**src/rtl/alu_pkg.sv**
```systemverilog
// alu_pkg: shared ALU opcodes, MIPS opcode/funct codes, controller state and decode record.
package alu_pkg;
   localparam logic [3:0] ALU_ADD = 4'd0, ALU_SUB = 4'd1, ALU_AND = 4'd2, ALU_OR = 4'd3, ALU_NOR = 4'd4;
   localparam logic [3:0] ALU_SLT = 4'd5, ALU_SLL = 4'd6, ALU_SRL = 4'd7, ALU_MULT = 4'd8, ALU_DIV = 4'd9;
   localparam logic [5:0] OP_RTYPE = 6'h00, OP_BEQ = 6'h04, OP_BNE = 6'h05, OP_ADDI = 6'h08;
   localparam logic [5:0] OP_SLTI = 6'h0A, OP_ANDI = 6'h0C, OP_ORI = 6'h0D;
   localparam logic [5:0] FN_SLL = 6'h00, FN_SRL = 6'h02, FN_MFHI = 6'h10, FN_MFLO = 6'h12;
   localparam logic [5:0] FN_MULT = 6'h18, FN_DIV = 6'h1A, FN_ADD = 6'h20, FN_ADDU = 6'h21;
   localparam logic [5:0] FN_SUB = 6'h22, FN_SUBU = 6'h23, FN_AND = 6'h24, FN_OR = 6'h25;
   localparam logic [5:0] FN_NOR = 6'h27, FN_SLT = 6'h2A;
   typedef enum logic [1:0] {S_IDLE, S_ISSUE, S_WAIT, S_WB} state_t;
   typedef struct packed {
      logic [3:0] ctrl;
      logic       shamt_a;
      logic       imm_b;
      logic       imm_sext;
      logic [4:0] dest;
      logic       we;
      logic       branch;
      logic       bne;
      logic       trap;
      logic       hilo_wr;
      logic       is_div;
      logic       mfhi;
      logic       mflo;
      logic       illegal;
   } dec_t;
   function automatic logic [31:0] ext_imm(input logic [15:0] imm, input logic sext);
      return sext ? {{16{imm[15]}}, imm} : {16'b0, imm};
   endfunction
endpackage

```
**src/rtl/alu_decode.sv**
```systemverilog
// alu_decode: combinational MIPS instruction classifier feeding the execute sequencer.
module alu_decode
   import alu_pkg::*;
(
   input  logic [5:0] i_op,
   input  logic [5:0] i_funct,
   input  logic [4:0] i_rt,
   input  logic [4:0] i_rd,
   output dec_t       o_dec
);
   always_comb begin
      o_dec = '0;
      o_dec.dest = i_rt;
      case (i_op)
         OP_RTYPE: begin
            o_dec.dest = i_rd;
            o_dec.we = 1'b1;
            case (i_funct)
               FN_ADD:  begin o_dec.ctrl = ALU_ADD; o_dec.trap = 1'b1; end
               FN_ADDU: o_dec.ctrl = ALU_ADD;
               FN_SUB:  begin o_dec.ctrl = ALU_SUB; o_dec.trap = 1'b1; end
               FN_SUBU: o_dec.ctrl = ALU_SUB;
               FN_AND:  o_dec.ctrl = ALU_AND;
               FN_OR:   o_dec.ctrl = ALU_OR;
               FN_NOR:  o_dec.ctrl = ALU_NOR;
               FN_SLT:  o_dec.ctrl = ALU_SLT;
               FN_SLL:  begin o_dec.ctrl = ALU_SLL; o_dec.shamt_a = 1'b1; end
               FN_SRL:  begin o_dec.ctrl = ALU_SRL; o_dec.shamt_a = 1'b1; end
               FN_MULT: begin o_dec.ctrl = ALU_MULT; o_dec.we = 1'b0; o_dec.hilo_wr = 1'b1; end
               FN_DIV:  begin o_dec.ctrl = ALU_DIV; o_dec.we = 1'b0; o_dec.hilo_wr = 1'b1; o_dec.is_div = 1'b1; end
               FN_MFHI: o_dec.mfhi = 1'b1;
               FN_MFLO: o_dec.mflo = 1'b1;
               default: begin o_dec.we = 1'b0; o_dec.illegal = 1'b1; end
            endcase
         end
         OP_ADDI: begin o_dec.ctrl = ALU_ADD; o_dec.imm_b = 1'b1; o_dec.imm_sext = 1'b1; o_dec.we = 1'b1; o_dec.trap = 1'b1; end
         OP_SLTI: begin o_dec.ctrl = ALU_SLT; o_dec.imm_b = 1'b1; o_dec.imm_sext = 1'b1; o_dec.we = 1'b1; end
         OP_ANDI: begin o_dec.ctrl = ALU_AND; o_dec.imm_b = 1'b1; o_dec.we = 1'b1; end
         OP_ORI:  begin o_dec.ctrl = ALU_OR; o_dec.imm_b = 1'b1; o_dec.we = 1'b1; end
         OP_BEQ:  begin o_dec.ctrl = ALU_SUB; o_dec.branch = 1'b1; end
         OP_BNE:  begin o_dec.ctrl = ALU_SUB; o_dec.branch = 1'b1; o_dec.bne = 1'b1; end
         default: o_dec.illegal = 1'b1;
      endcase
   end
endmodule

```
**src/rtl/alu_exec_ctrl.sv**
```systemverilog
// alu_exec_ctrl: execute-stage sequencer driving a multicycle ALU and emitting one
// writeback/branch record per instruction; owns the architectural HI/LO registers.
module alu_exec_ctrl
   import alu_pkg::*;
#(
   parameter int unsigned TIMEOUT_CYCLES = 64
) (
   input  logic        clk,
   input  logic        rst,
   input  logic        instr_valid,
   output logic        instr_ready,
   input  logic [31:0] instr,
   input  logic [31:0] rs_data,
   input  logic [31:0] rt_data,
   output logic        alu_en,
   output logic [3:0]  alu_control,
   output logic [31:0] alu_srcA,
   output logic [31:0] alu_srcB,
   input  logic [31:0] alu_result,
   input  logic [31:0] alu_hi,
   input  logic [31:0] alu_lo,
   input  logic        alu_overflow,
   input  logic        alu_done,
   input  logic        alu_zero,
   output logic        wb_valid,
   input  logic        wb_ready,
   output logic        wb_we,
   output logic [4:0]  wb_addr,
   output logic [31:0] wb_data,
   output logic        wb_branch,
   output logic        wb_taken,
   output logic        wb_ovf,
   output logic        wb_div0,
   output logic        wb_illegal,
   output logic        wb_timeout
);
   state_t      r_state, w_next;
   dec_t        w_dec;
   logic        w_alu_op, w_done, w_tmo, w_accept, w_unused;
   logic [31:0] r_cnt, r_hi, r_lo;
   logic [4:0]  r_dest;
   logic        r_we, r_branch, r_bne, r_trap, r_hilo, r_div;

   assign w_unused = ^instr[25:21];

   alu_decode u_decode (
      .i_op    (instr[31:26]),
      .i_funct (instr[5:0]),
      .i_rt    (instr[20:16]),
      .i_rd    (instr[15:11]),
      .o_dec   (w_dec)
   );

   assign w_alu_op = !(w_dec.mfhi || w_dec.mflo || w_dec.illegal);
   assign w_accept = r_state == S_IDLE && instr_valid;
   // done on the first WAIT cycle may be left over from the previous op
   assign w_done = r_state == S_WAIT && r_cnt != 32'd0 && alu_done;
   assign w_tmo  = r_state == S_WAIT && TIMEOUT_CYCLES != 0 && r_cnt + 32'd1 == TIMEOUT_CYCLES && !w_done;

   always_ff @(posedge clk or posedge rst)
      if (rst) r_state <= S_IDLE;
      else     r_state <= w_next;

   always_comb begin
      w_next = r_state;
      case (r_state)
         S_IDLE:  if (instr_valid) w_next = w_alu_op ? S_ISSUE : S_WB;
         S_ISSUE: w_next = S_WAIT;
         S_WAIT:  if (w_done || w_tmo) w_next = S_WB;
         S_WB:    if (wb_ready) w_next = S_IDLE;
         default: w_next = S_IDLE;
      endcase
   end

   always_comb begin
      instr_ready = r_state == S_IDLE;
      alu_en      = r_state == S_ISSUE || r_state == S_WAIT;
      wb_valid    = r_state == S_WB;
   end

   always_ff @(posedge clk or posedge rst) begin
      if (rst) begin
         alu_control <= '0;
         alu_srcA    <= '0;
         alu_srcB    <= '0;
         r_cnt       <= '0;
         r_hi        <= '0;
         r_lo        <= '0;
         r_dest      <= '0;
         {r_we, r_branch, r_bne, r_trap, r_hilo, r_div} <= '0;
         {wb_we, wb_addr, wb_data, wb_branch, wb_taken, wb_ovf, wb_div0, wb_illegal, wb_timeout} <= '0;
      end else begin
         if (w_accept) begin
            r_dest   <= w_dec.dest;
            r_we     <= w_dec.we && w_dec.dest != 5'd0;
            r_branch <= w_dec.branch;
            r_bne    <= w_dec.bne;
            r_trap   <= w_dec.trap;
            r_hilo   <= w_dec.hilo_wr;
            r_div    <= w_dec.is_div;
            r_cnt    <= '0;
            if (w_alu_op) begin
               alu_control <= w_dec.ctrl;
               alu_srcA    <= w_dec.shamt_a ? {27'b0, instr[10:6]} : rs_data;
               alu_srcB    <= w_dec.imm_b ? ext_imm(instr[15:0], w_dec.imm_sext) : rt_data;
            end else begin
               wb_we      <= w_dec.we && w_dec.dest != 5'd0;
               wb_addr    <= w_dec.dest;
               wb_data    <= w_dec.mfhi ? r_hi : r_lo;
               wb_branch  <= 1'b0;
               wb_taken   <= 1'b0;
               wb_ovf     <= 1'b0;
               wb_div0    <= 1'b0;
               wb_illegal <= w_dec.illegal;
               wb_timeout <= 1'b0;
            end
         end
         if (r_state == S_WAIT) r_cnt <= r_cnt + 32'd1;
         if (w_done || w_tmo) begin
            wb_addr    <= r_dest;
            wb_data    <= w_tmo ? 32'd0 : alu_result;
            wb_we      <= r_we && !w_tmo && !(r_trap && alu_overflow);
            wb_branch  <= r_branch && !w_tmo;
            wb_taken   <= r_branch && !w_tmo && (alu_zero ^ r_bne);
            wb_ovf     <= !w_tmo && r_trap && alu_overflow;
            wb_div0    <= !w_tmo && r_div && alu_overflow;
            wb_illegal <= 1'b0;
            wb_timeout <= w_tmo;
            // a zero divisor clears HI/LO whatever the ALU presents
            if (r_hilo && !w_tmo) begin
               r_hi <= (r_div && alu_overflow) ? 32'd0 : alu_hi;
               r_lo <= (r_div && alu_overflow) ? 32'd0 : alu_lo;
            end
         end
      end
   end
endmodule
```
**config.mk**
```make
export PLATFORM = ihp-sg13g2
export DESIGN_NAME = alu_exec_ctrl
export DESIGN_NICKNAME = d
export VERILOG_FILES = /design/src/rtl/alu_pkg.sv /design/src/rtl/alu_decode.sv /design/src/rtl/alu_exec_ctrl.sv
export SDC_FILE = /design/constraint.sdc
export NUM_CORES = 1
export LEC_CHECK = 0
export BUFFER_PORTS_ARGS = -buffer_cell sg13g2_buf_1
export CAP_MARGIN = 5
export CORE_MARGIN = 25
export CORE_UTILIZATION = 55
export CTS_BUF_LIST = sg13g2_buf_4
export DETAILED_ROUTE_END_ITERATION = 10
export HOLD_SLACK_MARGIN = 0.12
export PLACE_DENSITY = 0.94
export SLEW_MARGIN = 40
export SYNTH_ARGS = -nofsm -noshare
export SYNTH_HDL_FRONTEND = slang
export SYNTH_SLANG_ARGS = --single-unit
```
**constraint.sdc**
```tcl
create_clock -name clk -period 4.52 [get_ports clk]
set_input_delay 0.226 -clock clk [delete_from_list [all_inputs] [get_ports clk]]
set_output_delay 0.226 -clock clk [all_outputs]
set_load 0.005 [all_outputs]
```
==> summary.md, run 1 <==
| Metric | Value |
|---|---|
| Outcome | `complete, no violations` |
| CP Launch Type | `register` |
| Fin nets | `2,065` |
| GRT overflow | `0` |
| Critical path type | `reg -> reg` |
| Global-route wire length before repair | `90.0 mm` |
| Final Cycle Share | `61.0%` |
| Resized cells post-CTS | `0` |
| Share of cells above drive strength 1 | `3.38%` |
| GRT Overall Usage | `12.8%` |
| Root Buffer | `buf_4` |
| Hold Fails Final Rpt | `0` |
| Worst hold slack | `152 ps` |
| Synth Flop Type | `dfrbpq_1` |
| Number of fill cells | `1,566` |
| Fin Setup TNS | `0 ps` |
| Clock transition at the registers of the reported paths | `50 ps` |
| Total die area | `60,200 sq um` |
| Hold-fix buffers, CTS | `149` |
| Mapped Area | `21,000 sq um` |
| Max Fclk | `363 MHz` |
| Worst EP arrival | `3000 ps` |
| Delay of the slowest critical-path stage | `460 ps` |
| Initial antenna violation count | `0` |
| Max Slew Vio Count | `0` |
| Worst-Margin Slew | `520 ps` |
| WL Metal3 | `22.6 mm` |
| Max-fanout violation count | `0` |
| Max Fanout on Critical Path | `8` |
| Core area | `37,600 sq um` |
| Setup WS post-layout | `1760 ps` |
| Static Leak | `896 nW` |
| Number of synthesized register bits | `221` |
| Post-synthesis mux area share | `3.97%` |
| Worst slew margin | `79.3%` |
| Worst setup EP type | `register` |
| Crit path cell chain | `nand3_1 -> or4_1 -> or3_1 -> a221oi_1 -> nand4_1 -> o21ai_1 -> buf_1 -> buf_1 -> o21ai_1` |
| Pin count of the biggest net entering global routing | `9` |
| CTS tree | `done` |
| Layout Cells excl Fill | `1,891` |
| Pre-CTS setup slack | `1830 ps` |
| HPWL after detailed placement | `41.9 mm` |
| Ant. Diodes | `0` |
| DR WL/cell | `32.1 um` |
| Vias per cell | `6.73` |
| Slowest stage cell, crit path | `o21ai_1` |
| RSZ-0062 raised after global routing | `false` |
| Metal4 wire len | `7.28 mm` |
| Clk buf depth | `3` |
| Cell count after synthesis | `1,328` |
| Synth cell types | `34` |
| Hold Crit Class | `in -> reg` |
| Final GP Congestion | `0.585` |
| Power Density | `217 nW/um^2` |
| ANT nets after route | `0` |
| TAP cells | `0` |
| Vias in the first global route | `11,800` |
| Xor/xnor share of the synthesized area | `0.829%` |
| Iteration-0 DRC Markers | `1,240` |
| Peak supply drop | `8.05 mV` |
| WL final | `60.8 mm` |
| Die Y-Extent | `245 um` |
| Residual DRC | `0` |
| Pwr Total | `5.78 mW` |
| Final setup vio count | `0` |
| # port buffers | `308` |
| Crit path required time | `4760 ps` |
| Yosys warning total | `1` |
| Worst Skew | `41.4 ps` |
| Sink Count | `221` |
| Mean Syn Cell Area | `15.8 sq um` |
| Max_cap viols | `0` |
| Dpl cells | `1,660` |
| Rows | `51` |
| Later-pin clock latency in the skew report | `400 ps` |
| Initial DRT Pass Iterations | `5` |
| WL Metal2 | `30.9 mm` |
| Main combinational cell family by area after synthesis | `simple AND/OR/NAND/NOR gates` |
| Vias | `12,700` |
| Starting Density | `55.9%` |
| Net Count, Synth | `1,527` |
| Post-synthesis sequential area ratio | `51.5%` |
| Total CTS buffers | `47` |
| Post-synthesis simple-gate area fraction | `21.7%` |
| Htree depth | `3` |
| Ports | `314` |
| Post-synthesis compound-gate area fraction | `15.8%` |
| Postcts setup bufs | `0` |
| Chip width | `245 um` |
| Tmin final | `2760 ps` |
| Area delta synth->final | `26.6%` |
## cell usage after synthesis, types with 5 or more instances
| cell type | instances | area, sq um |
|---|---|---|
| nand2_1 | 292 | 2120 |
| o21ai_1 | 225 | 2040 |
| dfrbpq_1 | 221 | 10800 |
| a21oi_1 | 104 | 943 |
| buf_1 | 100 | 726 |
| nor2_1 | 62 | 450 |
| mux2_1 | 46 | 835 |
| nor2b_1 | 39 | 354 |
| buf_2 | 24 | 218 |
| nand3_1 | 24 | 218 |
| and2_1 | 22 | 200 |
| nand4_1 | 22 | 240 |
| inv_1 | 16 | 87.1 |
| nor3_1 | 16 | 145 |
| nor4_1 | 16 | 174 |
| a21o_1 | 14 | 178 |
| and4_1 | 13 | 189 |
| nand2b_1 | 12 | 109 |
| a22oi_1 | 7 | 75.9 |
| and3_1 | 7 | 88.9 |
| xor2_1 | 7 | 102 |
| a221oi_1 | 6 | 87.1 |
| or2_1 | 6 | 54.4 |
| xnor2_1 | 5 | 72.6 |
## cells in the final DEF, fill, tap and decap left out, types with 13 or more instances in the layout
master,Yosys,routed
nor3_1,16,16
dlygate4sd3_1,0,157
a21oi_1,104,104
mux2_1,46,46
nor2_1,62,62
nor4_1,16,16
inv_1,16,32
nand4_1,22,22
dfrbpq_1,221,221
nand3_1,24,24
o21ai_1,225,225
buf_1,100,464
and4_1,13,13
a21o_1,14,14
and2_1,22,22
buf_4,1,49
nor2b_1,39,39
nand2_1,292,292
## metrics by stage
stage | area (sq um) | util, %
6_report | 26600 | 70.8
4_1_cts | 26500 | 70.5
3_5_place_dp | 23200 | 61.7
2_1_floorplan | 21000 | -
3_3_place_gp | 23200 | 61.7
5_1_grt | 26600 | 70.8
## cell families (layout without fill, tap and decap cells)
logic type / count (synthesis) / in the layout
AO/OA/AOI/OAI: 356 / 356
XOR/XNOR: 12 / 12
multiplexers: 46 / 46
buffers and inverters: 148 / 711
flip-flops: 221 / 221
AND/OR/NAND/NOR: 545 / 545
## sequential cells by signal, indices dropped and copies added (netlist names), 2 cells and up
signal	count
alu_srcA	32
alu_srcB	32
r_cnt	32
r_hi	32
r_lo	32
wb_data	32
r_dest	5
wb_addr	5
alu_control	4
r_state	2
## cell type report
type / instances / area (sq um) / share of cell area (%)
inverter: 16 / 87.1 / 0.327
sequential: 221 / 10800 / 40.7
clock inverter: 25 / 160 / 0.600
clock buffer: 49 / 711 / 2.67
multi-input combinational: 959 / 8890 / 33.4
timing repair buffer: 621 / 5930 / 22.3
## path summary, 6_finish.rpt
check / start / end / slack (ps) / depth (start not counted)
min in group asynchronous: rst / wb_data[22]$_DFFE_PP0P_ / 180 / 2
min reg2reg: r_lo[14]$_DFFE_PP0P_ / r_lo[14]$_DFFE_PP0P_ / 290 / 2
max: r_cnt[16]$_DFFE_PP0P_ / wb_data[17]$_DFFE_PP0P_ / 1760 / 9
min: rt_data[0] / alu_srcB[0]$_DFFE_PP0P_ / 150 / 3
max reg2reg: r_cnt[16]$_DFFE_PP0P_ / wb_data[17]$_DFFE_PP0P_ / 1760 / 9
max in group asynchronous: rst / r_cnt[1]$_DFFE_PP0P_ / 3050 / 7
## critical path, delay by kind of cell (launching register included)
family,cells,cell delay (ps)
compound gates,3,790
buf+inv,2,470
flops,1,280
simple gates,4,1080
## power by group
group          switching, mW  total (mW)  internal (mW)
clock                  0.517       0.939          0.422
sequential             0.204        3.50           3.29
combinational          0.797        1.34          0.546
## routing by layer
layer / GRT usage [%] / share of wire [%]
Metal2: 34.5 / 51
Metal3: 16.5 / 37
Metal4: 2.49 / 12
Metal5: 0 / 0.028
Note: power is estimated with default switching activity, not from simulation.
==> run 2: changes to the inputs <==
- CORE_UTILIZATION: 55 -> 50
- PLACE_DENSITY: 0.94 -> 0.91
- clock period: 4.52 -> 2.2 ns (I/O delays scaled with it)
==> run 2 against run 1 <==
Clock skew shrank 15 ps. Clock power grew 110%. Worst hold slack improved by 6.9 ps. Critical endpoint is now alu_srcB[18]$_DFFE_PP0P_. First-iteration DRC count up 18%. Final cell count up 4.5%.
==> summary.md, run 2 (synthesis gave the netlist of run 1 again) <==
| Metric | Value |
|---|---|
| Area delta synth->final | `32.5% (was 26.6%)` |
| GRT overflow | `0 (unchanged)` |
| Number of fill cells | `1,804 (was 1,566)` |
| Die Y-Extent | `255 um (was 245 um)` |
| Chip width | `255 um (was 245 um)` |
| Clock Power Share | `16.3% (was 16.2%)` |
| TAP cells | `0 (unchanged)` |
| CP most frequent cell | `buf_1` |
| Pin count of the biggest net entering global routing | `9 (unchanged)` |
| Max-fanout violation count | `0 (unchanged)` |
| Final setup vio count | `0 (unchanged)` |
| Rows | `53 (was 51)` |
| Vias | `13,300 (was 12,700)` |
| Starting Density | `51.3% (was 55.9%)` |
| CP Buf/Inv Count | `5 (was 2)` |
| Max Fclk | `475 MHz` |
| Commonest non-fill, non-tap cell in the layout | `buf_1 (unchanged)` |
| Most frequent cells in the layout | `buf_1, nand2_1, o21ai_1 (unchanged)` |
| Final Cycle Share | `95.7%` |
| Residual DRC | `0 (unchanged)` |
| Htree depth | `3 (unchanged)` |
| Crit-path leading delay family | `buffers and inverters (was simple AND/OR/NAND/NOR gates)` |
| Crit path depth | `11 (was 9)` |
| # port buffers | `308 (unchanged)` |
| GRT Overall Usage | `12.8% (about the same)` |
| Total die area | `65,000 sq um (was 60,200 sq um)` |
| Clock transition at the registers of the reported paths | `60 ps (was 50 ps)` |
| Hold Crit Class | `in -> reg (unchanged)` |
| Reg2Reg Depth | `10 (was 9)` |
| Crit path cell chain | `dlygate4sd3_1 -> buf_1 -> nor4_2 -> and2_1 -> o21ai_1 -> a22oi_1 -> nand2_1 -> buf_1 -> buf_1 -> buf_1 -> o21ai_1 (was nand3_1 -> or4_1 -> or3_1 -> a221oi_1 -> nand4_1 -> o21ai_1 -> buf_1 -> buf_1 -> o21ai_1)` |
| Worst EP arrival | `2340 ps (was 3000 ps)` |
| Worst-Margin Slew | `379 ps (was 520 ps)` |
| Final GP Congestion | `0.601 (was 0.585)` |
| Fin nets | `2,151 (was 2,065)` |
| ANT nets after route | `0 (unchanged)` |
| Vias per cell | `6.73 (about the same)` |
| Fin Setup TNS | `0 ps (unchanged)` |
| Hold Fails Final Rpt | `0 (unchanged)` |
| Internal power | `8.87 mW (was 4.26 mW)` |
| Root Buffer | `buf_4 (unchanged)` |
| DR WL/cell | `32.9 um (was 32.1 um)` |
| Share of cells above drive strength 1 | `4.86% (was 3.38%)` |
| Max_cap viols | `0 (unchanged)` |
| Tmin final | `2110 ps` |
| Sw Ratio | `26.6% (was 26.3%)` |
| Initial DRT Pass Iterations | `5 (unchanged)` |
| Logic pwr share | `24.2% (was 23.2%)` |
| Initial antenna violation count | `0 (unchanged)` |
| Slowest stage cell, crit path | `dlygate4sd3_1 (was o21ai_1)` |
| Worst hold path stage count | `4 (was 3)` |
| Worst setup EP type | `register (unchanged)` |
| CTS tree | `done (unchanged)` |
| Vias in the first global route | `12,200 (was 11,800)` |
| Worst Skew | `26.2 ps (was 41.4 ps)` |
| CP Launch Type | `input port (was register)` |
| Later-pin clock latency in the skew report | `400 ps (about the same)` |
| Clk buf depth | `3 (unchanged)` |
| Max Slew Vio Count | `0 (unchanged)` |
| Iteration-0 DRC Markers | `1,463 (was 1,240)` |
| Peak supply drop | `9.55 mV (was 8.05 mV)` |
| P_sw | `3.21 mW (was 1.52 mW)` |
| Total CTS buffers | `49 (was 47)` |
| Global-route wire length before repair | `95.4 mm (was 90.0 mm)` |
| HPWL after detailed placement | `42.4 mm (was 41.9 mm)` |
| Critical path type | `in -> reg (was reg -> reg)` |
| Worst hold slack | `159 ps (was 152 ps)` |
| Power Density | `434 nW/um^2 (was 217 nW/um^2)` |
| Worst slew margin | `84.9% (was 79.3%)` |
| Max Fanout on Critical Path | `8 (unchanged)` |
| Outcome | `complete, no violations (unchanged)` |
| Core area | `41,000 sq um (was 37,600 sq um)` |
| Ant. Diodes | `0 (unchanged)` |
| WL final | `65.1 mm (was 60.8 mm)` |
| Delay of the slowest critical-path stage | `380 ps (was 460 ps)` |
| Sink Count | `221 (unchanged)` |
| Static Leak | `1040 nW (was 896 nW)` |
| Ports | `314 (unchanged)` |
| Crit path required time | `2440 ps (was 4760 ps)` |
| Seq pwr share | `59.5% (was 60.5%)` |
run 2: cell count changes in the layout (fill, tap and decap cells not counted):
cell,delta
buf_4,+4
inv_2,+2
buf_2,+18
dlygate4sd3_1,+48
buf_8,+6
inv_1,-2
buf_1,+8
inv_4,+2
run 2: tightest hold or removal path: stages:
cell and delay, ps:
buf_1 70, nand2_1 140, nor4_1 100, a21o_1 80
run 2: area by class of cell:
class	instances	area [sq um]	area share, %
multi-input combinational	959	8890	31.9
clock inverter	27	180	0.645
inverter	16	92.5	0.332
timing repair buffer	705	7140	25.6
sequential	221	10800	38.9
clock buffer	49	711	2.56
run 2: worst paths after layout:
path / startpoint / endpoint / slack [ps]
max: instr[26] / alu_srcB[18]$_DFFE_PP0P_ / 90
min: instr_valid / r_trap$_DFFE_PP0P_ / 160
max reg2reg: r_cnt[8]$_DFFE_PP0P_ / wb_data[16]$_DFFE_PP0P_ / 110
min reg2reg: r_hi[10]$_DFFE_PP0P_ / r_hi[10]$_DFFE_PP0P_ / 290
max in group asynchronous: rst / alu_srcA[22]$_DFFE_PP0P_ / 1000
min in group asynchronous: rst / wb_data[30]$_DFFE_PP0P_ / 360
run 2: what timing repair did:
item | in CTS | in global routing
resized for setup | 0 | 2
setup endpoints to repair | 0 | 39
setup buffers | 0 | 10
hold endpoints to repair | 188 | 0
hold buffers | 205 | 0
run 2: routing by layer:
| metal | up-vias | routed length, um | track usage [%] |
|---|---|---|---|
| Metal3 | 1072 | 23500 | 15.9 |
| Metal5 | - | 24 | 0 |
| Metal4 | 4 | 8430 | 2.23 |
| Metal1 | 5972 | - | - |
| Metal2 | 6250 | 33100 | 35.6 |
run 2: metrics by stage:
stage	instances	setup slack (ps)	total power [mW]	utilization [%]	cell area, sq um
after floorplan	1328	359	8.69	-	21000
after global placement	1686	164	9.56	57.4	23500
after detailed placement	1686	53.4	9.70	57.4	23500
after CTS	1967	46.3	11.8	67.7	27700
after global routing	1977	-17.4	12.6	67.9	27800
final	1977	94.6	12.1	67.9	27800
run 2: power by group through the flow:
stage / logic (mW) / clock network, mW / registers (mW)
6_report: 2.92 / 1.97 / 7.19
2_1_floorplan: 1.58 / 0 / 7.11
3_5_place_dp: 2.50 / 0 / 7.20
3_3_place_gp: 2.40 / 0 / 7.16
5_1_grt: 3.22 / 2.13 / 7.24
4_1_cts: 2.77 / 1.90 / 7.12
==> run 3: changes to the inputs <==
- CORE_UTILIZATION: 50 -> 45
- PLACE_DENSITY: 0.91 -> 0.7
- clock period: 2.2 -> 2.1 ns (I/O delays scaled with it)
==> run 3 against run 2 <==
Non-clock buffer count is 1 higher. Largest power group unchanged. Sequential share of layout area shrank 0.081 points. Critical path depth up 2. Critical path type unchanged. Global-route usage shrank 2.4 points.
==> summary.md, run 3 (synthesis gave the netlist of run 1 again) <==
| Metric | Value |
|---|---|
| Outcome | `complete, no violations (unchanged)` |
| Seq. cell area | `10,800 sq um (unchanged)` |
| Area of the multi-input gates | `8890 sq um (about the same)` |
| Crit path required time | `2350 ps (was 2440 ps)` |
| CP most frequent cell | `buf_1 (unchanged)` |
| Clk buf depth | `3 (unchanged)` |
| WL Metal3 | `24.0 mm (was 23.5 mm)` |
| Layout Cells excl Fill | `1,976 (was 1,977)` |
| Sink Count | `221 (unchanged)` |
| Ports | `314 (unchanged)` |
| Iteration-0 DRC Markers | `749 (was 1,463)` |
| GRT overflow | `0 (unchanged)` |
| Tmin final | `2010 ps` |
| Peak supply drop | `6.35 mV (was 9.55 mV)` |
| Total CTS buffers | `49 (unchanged)` |
| DR WL/cell | `29.0 um (was 32.9 um)` |
| Core area | `45,600 sq um (was 41,000 sq um)` |
| Max-fanout violation count | `0 (unchanged)` |
| Max Fanout on Critical Path | `8 (unchanged)` |
| Worst EP arrival | `2270 ps (was 2340 ps)` |
| GRT Overall Usage | `10.4% (was 12.8%)` |
| Htree depth | `3 (unchanged)` |
| Total die area | `70,800 sq um (was 65,000 sq um)` |
| Max Fclk | `496 MHz` |
| Fin Setup TNS | `0 ps (unchanged)` |
| Worst Skew | `30.8 ps (was 26.2 ps)` |
| Area delta synth->final | `32.7% (was 32.5%)` |
| Residual DRC | `0 (unchanged)` |
| Hold Crit Class | `in -> reg (unchanged)` |
| Vias | `11,900 (was 13,300)` |
| Dpl cells | `1,694 (was 1,686)` |
| Delay of the slowest critical-path stage | `410 ps (was 380 ps)` |
| Pin count of the biggest net entering global routing | `9 (unchanged)` |
| Vias per cell | `6.04 (was 6.73)` |
| Final GP Congestion | `0.565 (was 0.601)` |
| Max Slew Vio Count | `0 (unchanged)` |
| Clock transition at the registers of the reported paths | `50 ps (was 60 ps)` |
| Vias in the first global route | `11,800 (was 12,200)` |
| TAP cells | `0 (unchanged)` |
| Die Y-Extent | `266 um (was 255 um)` |
| Max_cap viols | `0 (unchanged)` |
| Crit path cell chain | `dlygate4sd3_1 -> buf_1 -> nor2_2 -> dlygate4sd3_1 -> nand3_1 -> and2_1 -> a22oi_1 -> nand2_1 -> buf_2 -> buf_1 -> buf_1 -> nand2_1 -> o21ai_1 (was dlygate4sd3_1 -> buf_1 -> nor4_2 -> and2_1 -> o21ai_1 -> a22oi_1 -> nand2_1 -> buf_1 -> buf_1 -> buf_1 -> o21ai_1)` |
| Critical path type | `in -> reg (unchanged)` |
| Global-route wire length before repair | `85.1 mm (was 95.4 mm)` |
| Root Buffer | `buf_4 (unchanged)` |
| RSZ-0062 raised after global routing | `false` |
| Number of fill cells | `2,314 (was 1,804)` |
| Share of cells above drive strength 1 | `5.21% (was 4.86%)` |
| WL Metal2 | `30.3 mm (was 33.1 mm)` |
| FF-to-FF setup slack | `140 ps (was 110 ps)` |
| Starting Density | `46.1% (was 51.3%)` |
| HPWL after detailed placement | `42.0 mm (was 42.4 mm)` |
| Final setup vio count | `0 (unchanged)` |
| Worst-Margin Slew | `420 ps (was 379 ps)` |
| Metal4 wire len | `3.03 mm (was 8.43 mm)` |
| Static Leak | `1310 nW (was 1040 nW)` |
| CTS tree | `done (unchanged)` |
| Rows | `56 (was 53)` |
| Power Density | `445 nW/um^2 (was 434 nW/um^2)` |
| Later-pin clock latency in the skew report | `390 ps (was 400 ps)` |
| Slowest stage cell, crit path | `dlygate4sd3_1 (unchanged)` |
| Fin nets | `2,152 (was 2,151)` |
| Ant. Diodes | `0 (unchanged)` |
| Commonest non-fill, non-tap cell in the layout | `buf_1 (unchanged)` |
| CP Launch Type | `input port (unchanged)` |
| WL final | `57.3 mm (was 65.1 mm)` |
| Final Cycle Share | `95.9%` |
| ANT nets after route | `0 (unchanged)` |
| Worst slew margin | `83.3% (was 84.9%)` |
| Hold Fails Final Rpt | `0 (unchanged)` |
| Initial DRT Pass Iterations | `5 (unchanged)` |
| Most frequent cells in the layout | `buf_1, nand2_1, o21ai_1 (unchanged)` |
| Chip width | `266 um (was 255 um)` |
| Worst setup EP type | `register (unchanged)` |
| # port buffers | `308 (unchanged)` |
| Initial antenna violation count | `0 (unchanged)` |
## run 3: cell count changes in the layout (fill, tap and decap cells not counted), sizes merged
cell / previous run / this run
buf: 549 / 550
inv: 43 / 41
## run 3: worst max-delay path, delay by kind of cell
kind / cells / cell delay, ps
buf+inv: 6 / 1350
simple gates: 5 / 610
compound gates: 2 / 200
## run 3: path summary, 6_finish.rpt
check	startpoint	endpoint	cells after the start
max	instr[27]	alu_srcA[25]$_DFFE_PP0P_	13
min	instr_valid	wb_illegal$_DFFE_PP0P_	5
max reg2reg	r_cnt[10]$_DFFE_PP0P_	wb_data[16]$_DFFE_PP0P_	9
min reg2reg	r_lo[6]$_DFFE_PP0P_	r_lo[6]$_DFFE_PP0P_	2
max in group asynchronous	rst	wb_data[3]$_DFFE_PP0P_	6
min in group asynchronous	rst	wb_data[28]$_DFFE_PP0P_	4
## run 3: repair_timing
| item | CTS | global route |
|---|---|---|
| hold endpoints to repair | 186 | 0 |
| resized for setup | 0 | 3 |
| hold buffers | 205 | 0 |
| setup buffers | 0 | 3 |
| endpoints found under the setup margin | 0 | 50 |
## run 3: layer usage
| layer | GRT usage, % | part of all wire, % | vias to the layer above |
|---|---|---|---|
| Metal4 | 0.781 | 5.3 | 7 |
| Metal3 | 15.4 | 42 | 426 |
| Metal5 | 0 | 0.038 | - |
| Metal2 | 26.7 | 53 | 5526 |
| Metal1 | - | - | 5979 |
## run 3: layout make-up
type / count / area share (%)
repair buffers: 706 / 25.8
inverters: 16 / 0.332
flip-flops and latches: 221 / 38.8
multi-input cells: 959 / 31.9
clock inverters: 25 / 0.592
clock buffers: 49 / 2.55
## run 3: stage by stage
| stage | setup WS [ps] | hold slack [ps] | util [%] | cell area [sq um] | total power, mW |
|---|---|---|---|---|---|
| global route | 20.6 | 135 | 61.1 | 27900 | 13.0 |
| CTS | 95.9 | 125 | 61.1 | 27900 | 12.4 |
| finish | 85.2 | 145 | 61.1 | 27900 | 12.4 |
| detailed placement | 140 | 266 | 51.8 | 23600 | 10.2 |
| floorplan | 259 | 200 | - | 21000 | 9.11 |
| global placement | 158 | 263 | 51.8 | 23600 | 10.1 |
## run 3: where the power goes
group | internal, mW | switching [mW] | total (mW)
sequential | 7.09 | 0.418 | 7.51
clock | 0.910 | 1.06 | 1.97
combinational | 1.30 | 1.63 | 2.93
